`src/rtl/spi_rx_pkg.sv`:
```
// Shared types and sizing helpers for the SPI frame receiver.
package spi_rx_pkg;

  localparam int unsigned FRAME_BITS_DEF = 512;

  typedef enum logic [1:0] {
    IDLE  = 2'd0,
    SHIFT = 2'd1,
    DONE  = 2'd2
  } state_e;

  // Width of a counter that must be able to hold the value 'bits'.
  function automatic int unsigned cnt_width(input int unsigned bits);
    return $clog2(bits + 1);
  endfunction

endpackage

```
`src/rtl/spi_rx_sync.sv`:
```
// Input synchronizer for the SPI pins; the edge line also gets a rising-edge detector.
module spi_rx_sync #(
  parameter int unsigned WIDTH  = 2,
  parameter int unsigned STAGES = 2
) (
  input  logic             clk,
  input  logic             reset,
  input  logic             edge_i,
  input  logic [WIDTH-1:0] data_i,
  output logic [WIDTH-1:0] data_o,
  output logic             rise_o
);

  logic [STAGES-1:0] sck_q;
  logic              sck_d_q;
  logic [WIDTH-1:0]  data_q [STAGES];

  always_ff @(posedge clk or posedge reset) begin
    if (reset) begin
      sck_q   <= '0;
      sck_d_q <= 1'b0;
      for (int i = 0; i < STAGES; i++) data_q[i] <= '0;
    end else begin
      sck_q     <= {sck_q[STAGES-2:0], edge_i};
      sck_d_q   <= sck_q[STAGES-1];
      data_q[0] <= data_i;
      for (int i = 1; i < STAGES; i++) data_q[i] <= data_q[i-1];
    end
  end

  assign data_o = data_q[STAGES-1];
  assign rise_o = sck_q[STAGES-1] & ~sck_d_q;

endmodule

```
`src/rtl/spi_frame_receiver.sv`:
```
// SPI target capturing one MSB-first frame into a parallel register.
// Optional error strobe (abort / overrun) is built only when SPI_RX_ERR_EN is defined.
module spi_frame_receiver
  import spi_rx_pkg::*;
#(
  parameter int unsigned FRAME_BITS  = FRAME_BITS_DEF,
  parameter int unsigned SYNC_STAGES = 2
) (
  input  logic                  clk,
  input  logic                  reset,
  input  logic                  spi_sck,
  input  logic                  sdi,
  input  logic                  ce,
  output logic [FRAME_BITS-1:0] frame_data,
  output logic                  frame_valid,
  output logic                  busy,
  output logic                  frame_err,
  output logic [1:0]            dbg_state_o
);

  localparam int unsigned   CW          = cnt_width(FRAME_BITS);
  localparam int unsigned   SW          = cnt_width(SYNC_STAGES);
  localparam logic [CW-1:0] CNT_FULL    = CW'(FRAME_BITS);
  localparam logic [SW-1:0] SETTLE_FULL = SW'(SYNC_STAGES);

  logic ce_s, sdi_s, rise;

  spi_rx_sync #(
    .WIDTH  (2),
    .STAGES (SYNC_STAGES)
  ) u_sync (
    .clk    (clk),
    .reset  (reset),
    .edge_i (spi_sck),
    .data_i ({ce, sdi}),
    .data_o ({ce_s, sdi_s}),
    .rise_o (rise)
  );

  state_e                state_q;
  logic [CW-1:0]         cnt_q, cnt_d;
  logic [FRAME_BITS-1:0] shift_q, shift_d, frame_q;
  logic                  valid_q;
  logic                  armed_q;
  logic [SW-1:0]         settle_q;
  logic                  settled;

  assign shift_d = {shift_q[FRAME_BITS-2:0], sdi_s};
  assign cnt_d   = cnt_q + 1'b1;
  assign settled = (settle_q == SETTLE_FULL);

  // ce_s only means something once the synchronizer has refilled after reset;
  // a frame may start only after a genuine ce low has been seen, so a transfer
  // already in flight at reset release is never picked up in the middle.
  always_ff @(posedge clk or posedge reset) begin
    if (reset) begin
      state_q  <= IDLE;
      cnt_q    <= '0;
      shift_q  <= '0;
      frame_q  <= '0;
      valid_q  <= 1'b0;
      armed_q  <= 1'b0;
      settle_q <= '0;
    end else begin
      valid_q <= 1'b0;
      if (!settled) settle_q <= settle_q + 1'b1;
      if (settled && !ce_s) armed_q <= 1'b1;
      case (state_q)
        IDLE: begin
          cnt_q <= '0;
          if (ce_s && armed_q) state_q <= SHIFT;
        end
        SHIFT: begin
          if (!ce_s) begin
            state_q <= IDLE;
          end else if (rise) begin
            shift_q <= shift_d;
            cnt_q   <= cnt_d;
            if (cnt_d == CNT_FULL) begin
              frame_q <= shift_d;
              valid_q <= 1'b1;
              state_q <= DONE;
            end
          end
        end
        DONE: begin
          if (!ce_s) state_q <= IDLE;
        end
        default: state_q <= IDLE;
      endcase
    end
  end

`ifdef SPI_RX_ERR_EN
  logic err_q, ovr_q;

  // ovr_q remembers that the first overrun bit of this DONE window was flagged.
  always_ff @(posedge clk or posedge reset) begin
    if (reset) begin
      err_q <= 1'b0;
      ovr_q <= 1'b0;
    end else begin
      err_q <= 1'b0;
      if (state_q == SHIFT && !ce_s) err_q <= 1'b1;
      if (state_q == DONE && ce_s && rise && !ovr_q) err_q <= 1'b1;
      ovr_q <= (state_q == DONE) && (ovr_q || (ce_s && rise));
    end
  end

  assign frame_err = err_q;
`else
  assign frame_err = 1'b0;
`endif

  // frame_valid is a strobe with no back-pressure: the consumer must take
  // frame_data in the cycle it pulses, or later while it is held.
  assign frame_data  = frame_q;
  assign frame_valid = valid_q;
  assign busy        = (state_q == SHIFT);
  assign dbg_state_o = state_q;

endmodule

```
`config.mk`:
```
export PLATFORM = ihp-sg13g2
export DESIGN_NAME = spi_frame_receiver
export DESIGN_NICKNAME = d
export VERILOG_FILES = /design/src/rtl/spi_rx_pkg.sv /design/src/rtl/spi_rx_sync.sv /design/src/rtl/spi_frame_receiver.sv
export SDC_FILE = /design/constraint.sdc
export NUM_CORES = 2
export LEC_CHECK = 0
export ABC_AREA = 0
export ABC_CLOCK_PERIOD_IN_PS = 46900
export BUFFER_PORTS_ARGS = -buffer_cell sg13g2_buf_4
export CAP_MARGIN = 40
export CORE_UTILIZATION = 40
export DETAILED_ROUTE_END_ITERATION = 12
export PLACE_DENSITY = 0.72
export SETUP_SLACK_MARGIN = 0.02
export SYNTH_ARGS = -nofsm -noshare
export SYNTH_HDL_FRONTEND = slang
export SYNTH_SLANG_ARGS = --single-unit
```
`constraint.sdc`:
```
create_clock -name clk -period 46.9 [get_ports clk]
set_clock_uncertainty 0.1 [all_clocks]
set_input_delay 9.38 -clock clk [delete_from_list [all_inputs] [get_ports clk]]
set_output_delay 9.38 -clock clk [all_outputs]
set_load 0.01 [all_outputs]
```
Yosys cells after proc, flatten, opt, wreduce, memory -nomap -nowiden:

Index checks and enable logic that the tools add are counted.

* add/sub/neg operators: 2
* equality and inequality tests: 10
* muxes and demuxes: 13
* bitwise gates (word level): 2
* reduce and logical (&&, ||, !) cells: 9

Operators by type and width (number)
* 2-to-1 mux 10 bit: 2
* one-hot mux 10 bit (2 select lines): 1
* adder 10 x 1 -> 10 bit, second input constant: 1
* == test 10 bit, second input constant: 1
* 2-to-1 mux 2 bit: 5
* AND reduction 4 bit: 2
* != test 3 bit, second input constant: 2
* one-hot mux 2 bit (3 select lines): 1
* AND reduction 3 bit: 2
* == test 2 bit, second input constant: 2
* 2-to-1 mux 1 bit: 4
* != test 2 x 1 -> 1 bit, second input constant: 2
* != test 2 bit, second input constant: 2
* adder 2 x 1 -> 2 bit, second input constant: 1
* == test 2 x 1 -> 1 bit, second input constant: 1
* logical AND 1 bit: 2
* zero test 2 bit: 1
* nonzero test 2 bit: 1
* bitwise AND 1 bit: 1
* zero test 1 bit: 1
* NOT 1 bit: 1

* flip-flop bits (word level): 1046
* input port bits: 5
* output and inout port bits: 517
* logic and storage cells: 47

Longest topological paths before layout:

* depth after elaboration: 6
* depth in mapped cells: 11
* gate-level depth less buffers: 4

Hierarchy:

A second synthesis with hierarchy kept.

* cells, all modules: 2282
* area total of the unflattened synthesis: 73071.3 µm²

Modules (own cells, without submodules)
* spi_frame_receiver: instances 1, cells an instance 2271, area an instance 72695.7 µm², sequential area each 50899.4 µm²
* spi_rx_sync: instances 1, cells an instance 11, area an instance 375.6 µm², sequential area each 342.9 µm²

Worst setup path before layout:

Ideal clock, no wire load.

* path type: reg2out
* from: register state_q[1], in the netlist dbg_state_o[1]
* to: output port busy
* data arrival time: 0.498 ns
* data required time: 37.420 ns
* slack: 36.922 ns
* cell stages (with the launch flop): 5
* path buffers: 2
* cell sequence: dfrbpq_1 -> buf_8 -> nand2b_1 -> buf_4 -> inv_1

* cells in the longest elaborated chain, start to end: 1

Ends and longest elaborated chain
* start: declaration: line spi_frame_receiver.sv:40 `state_e state_q;`
* start signal: assignment: line spi_frame_receiver.sv:57 `state_q <= IDLE;`
* start signal: assignment: line spi_frame_receiver.sv:71 `if (ce_s && armed_q) state_q <= SHIFT;`
* start signal: assignment: line spi_frame_receiver.sv:75 `state_q <= IDLE;`
* == test 2 x 1 -> 1 bit: line spi_frame_receiver.sv:119 `assign busy = (state_q == SHIFT);`
* end: declaration: line spi_frame_receiver.sv:16 `output logic busy,`

Every way passes these cells.

==> results.md <==
* Status: finished, violations left
* Failing checks: fanout limit
* WHS Endpoint: u_sync.data_o[0]$_DFF_PP0_
* Distinct cells, synth at 28
* Maximum number of pins on one net before global-route repair at 17
* Post-CTS Hold Buffers at 0
* Critical path class: input port to async pin
* Crit-path max FO at 8
* Postcts setup bufs at 0
* CP Data Required Time at roughly 47 ns
* Share of cells above drive strength 1 at between 20 and 25%
* Routability cong. at ~0.55
* Crit-path max cell delay at around 0.24 ns
* Post-synthesis compound-gate area fraction at less than 1%
* H-tree depth at 5
* Slowest-stage cell, CP: buf_1
* Startpoint Class: input port
* Clk buf depth at 4
* Crit path buf inv count at 12
* Mapped cell area at slightly above 0.07 mm2
* Maxcap violations at 0
* CP arrival at between 10 and 15 ns
* Final ANT Viol Nets at 0
* Worst skew pair latency at roughly 0.41 ns
* Die area at about 0.21 mm2
* Syn_area_per_cell at 32.0 um2
* Sequential fraction of the synthesis area at between 70% and 80%
* Mux cell area share after synthesis at about 26%
* Placed Cells at around 3000
* Worst-path clk slew at around 0.02 ns
* PostCTS Resize Cnt at 0
* Largest family of logic cells by synthesized area: multiplexers
* Final instance count without filler cells at between 3000 and 4000
* Vias per std cell at between 6 and 7
* Initial Util at between 40% and 50%
* Post-Syn Nets at roughly 2300
* CP delay by family, top: buffers and inverters
* Die X at 461 um
* Post-DP HPWL at between 90 and 100 mm
* Post-synthesis xor/xnor area fraction at less than 1%
* Initial DRT Pass Iterations at 4
* Most used cell, CP: buf_1
* Max VDD drop at 0.000645 V
* PortBufs at 520
* Chip height at between 400 and 500 um
* First-pass GRT wire length at 186 mm
* Metal4 routed wirelength at 805 um
* Area contributors post-synth: dfrbpq_1 71%, mux2_1 26%, buf_4 1.2%
* Final Hold Vio Count at 0
* Final core utilization at about half
* Rel. slew slack at between 80% and 90%
* Crit path time final at 11.59 ns
* Most frequent cells in the layout: 1046 x dfrbpq_1, 1023 x mux2_1, 520 x buf_4
* Std-Cell Core Area at 0.180 mm2
* CTS tree: done
* P&R area growth vs syn at 22.3%
* Reg-to-reg slack, setup at about 43 ns
* Worst-Margin Slew at roughly 0.47 ns
* CTS Buf Count at 180
* Io pins at 522
* Vias in the first global route at around 23000
* RR Endpoint: frame_data[282]$_DFFE_PP0P_
* Routed wire length at between 100 and 150 mm
* Hold Path Class: register to register
* Final nets at roughly 3200
* Routed WL per cell at between 30 and 40 um
* Crit path cell chain: buf_4 > inv_1 > buf_1 > buf_1 > buf_1 > buf_1 > buf_1 > buf_1 > buf_1 > buf_1 > buf_1 > buf_1
* PwrDens at roughly 23 mW/mm2
* Area leader, netlist: dfrbpq_1
* Total Routing Usage GR at between 7 and 8%
* Metal3 wire length at ~54 mm
* Remaining global-route overflow at 0
* Metal2 wire length at between 60 and 70 mm
* Top cell type's share of synthesized area at between 70% and 80%
* # diodes at 0
* CP endpoint kind: async pin
* Max-fanout violation count at 1
* Gate Count Post-Synth at 2269
* P_leak at ~6500 nW
* Setup TNS Final at 0 ns
* Final Cycle Share at about a quarter
* FP Rows at 112
* CTS root buffer: buf_16
* Final setup viols at 0
* Filler cell count in the final layout at approximately 9100
* Hold path depth at 0
* Yosys warns at 1
* Num tapcells at 0
* Remaining DRCs at 0
* Drt first-iter violations at between 700 and 800
* CTS sink cnt at approximately 1000
* R2R Path Start: dbg_state_o[0]$_DFFE_PP0P_
* DR vias at about 20000
* Antenna violations before repair at 0
* RSZ-0062 raised after global routing: false
* Simple-Gate Fraction of Synth Area at less than 1%
* Synthesized flop and latch total at between 1000 and 1500
* Worst Min Path Start: u_sync.data_q[2]$_DFF_PP0_
* Fin. max-slew vios at 0
* Worst reg2reg path depth at 13
* Commonest non-fill, non-tap cell in the layout: dfrbpq_1
* Fmax at roughly 86 MHz
## metrics by stage
stage	worst slack (ns)	power, mW	area [um2]	hold slack [ns]
floorplan	19.70	1.31	72600	0.0836
global placement	34.87	1.25	80500	0.113
detailed placement	34.85	1.25	80500	0.113
CTS	35.33	2.08	88800	0.0952
global route	35.16	2.11	88800	0.109
finish	35.31	2.08	88800	0.103
## where the power goes
part	switching [mW]	internal, mW
logic	0.0156	0.00817
clock network	0.265	0.567
registers	0.00132	1.21
total	0.282	1.79
## synthesized netlist by cell type (all sizes together)
cell    count
tielo       1
nand2b      2
a21o        7
xor2        1
mux2     1023
o21ai      10
inv         4
nor2b       2
dfrbpq   1046
nand3       4
or2         1
nand3b      2
nor3        2
nand4       4
buf       133
and4        2
a21oi      10
nor4        1
nand2       3
or3         3
and3        1
and2        2
nor2        5
## worst reg2reg max path: cells and delay by family (launching register included)
family,cells,stage delay (ns)
DFF,1,0.25
buffers and inverters,9,1.95
and+or+nand+nor,3,1.00
muxes,1,0.18
## routing by layer
metal	part of all wire, %	vias up	global-route usage, %
Metal4	0.65	2	0.0349
Metal1	-	10801	-
Metal5	0.0057	-	0
Metal3	44	112	11.9
Metal2	55	9418	18.3
## worst max-delay path by stage
stage / start / endpoint / slack, ns / cells past startpoint
finish: reset / frame_data[507]$_DFFE_PP0P_ / 35.31 / 12
floorplan: reset / armed_q$_DFFE_PP0P_ / 19.70 / 1
detailed placement: reset / frame_data[423]$_DFFE_PP0P_ / 34.85 / 12
CTS: reset / frame_data[509]$_DFFE_PP0P_ / 35.33 / 12
global placement: reset / frame_data[423]$_DFFE_PP0P_ / 34.87 / 12
global route: reset / frame_data[510]$_DFFE_PP0P_ / 35.16 / 12
## kinds of logic (layout without fill, tap and decap cells)
group	Yosys count	in the layout
simple gates	34	34
flops	1046	1046
compound gates	27	27
other cells	1	1
mux	1023	1023
buf+inv	137	1046
xor+xnor	1	1
## layout make-up
cell class | count | area [um2] | share of cell area [%]
multi-input cells | 1085 | 19200 | 21.6
clock buffers | 183 | 8300 | 9.35
repair buffers | 858 | 10000 | 11.3
tie cells | 1 | 7.26 | 0.00818
inverters | 4 | 21.8 | 0.0245
flip-flops and latches | 1046 | 51200 | 57.7
clock inverters | 1 | 7.26 | 0.00818
## sequential cells by signal, indices dropped and copies added (netlist names), 2 cells and up
| signal | flops |
|---|---|
| frame_data | 512 |
| shift_q | 511 |
| cnt_q | 10 |
| dbg_state_o | 2 |
| settle_q | 2 |
| u_sync.data_o | 2 |
| u_sync.data_q | 2 |
| u_sync.sck_q | 2 |
No activity file was read; power rests on OpenSTA's default activity.
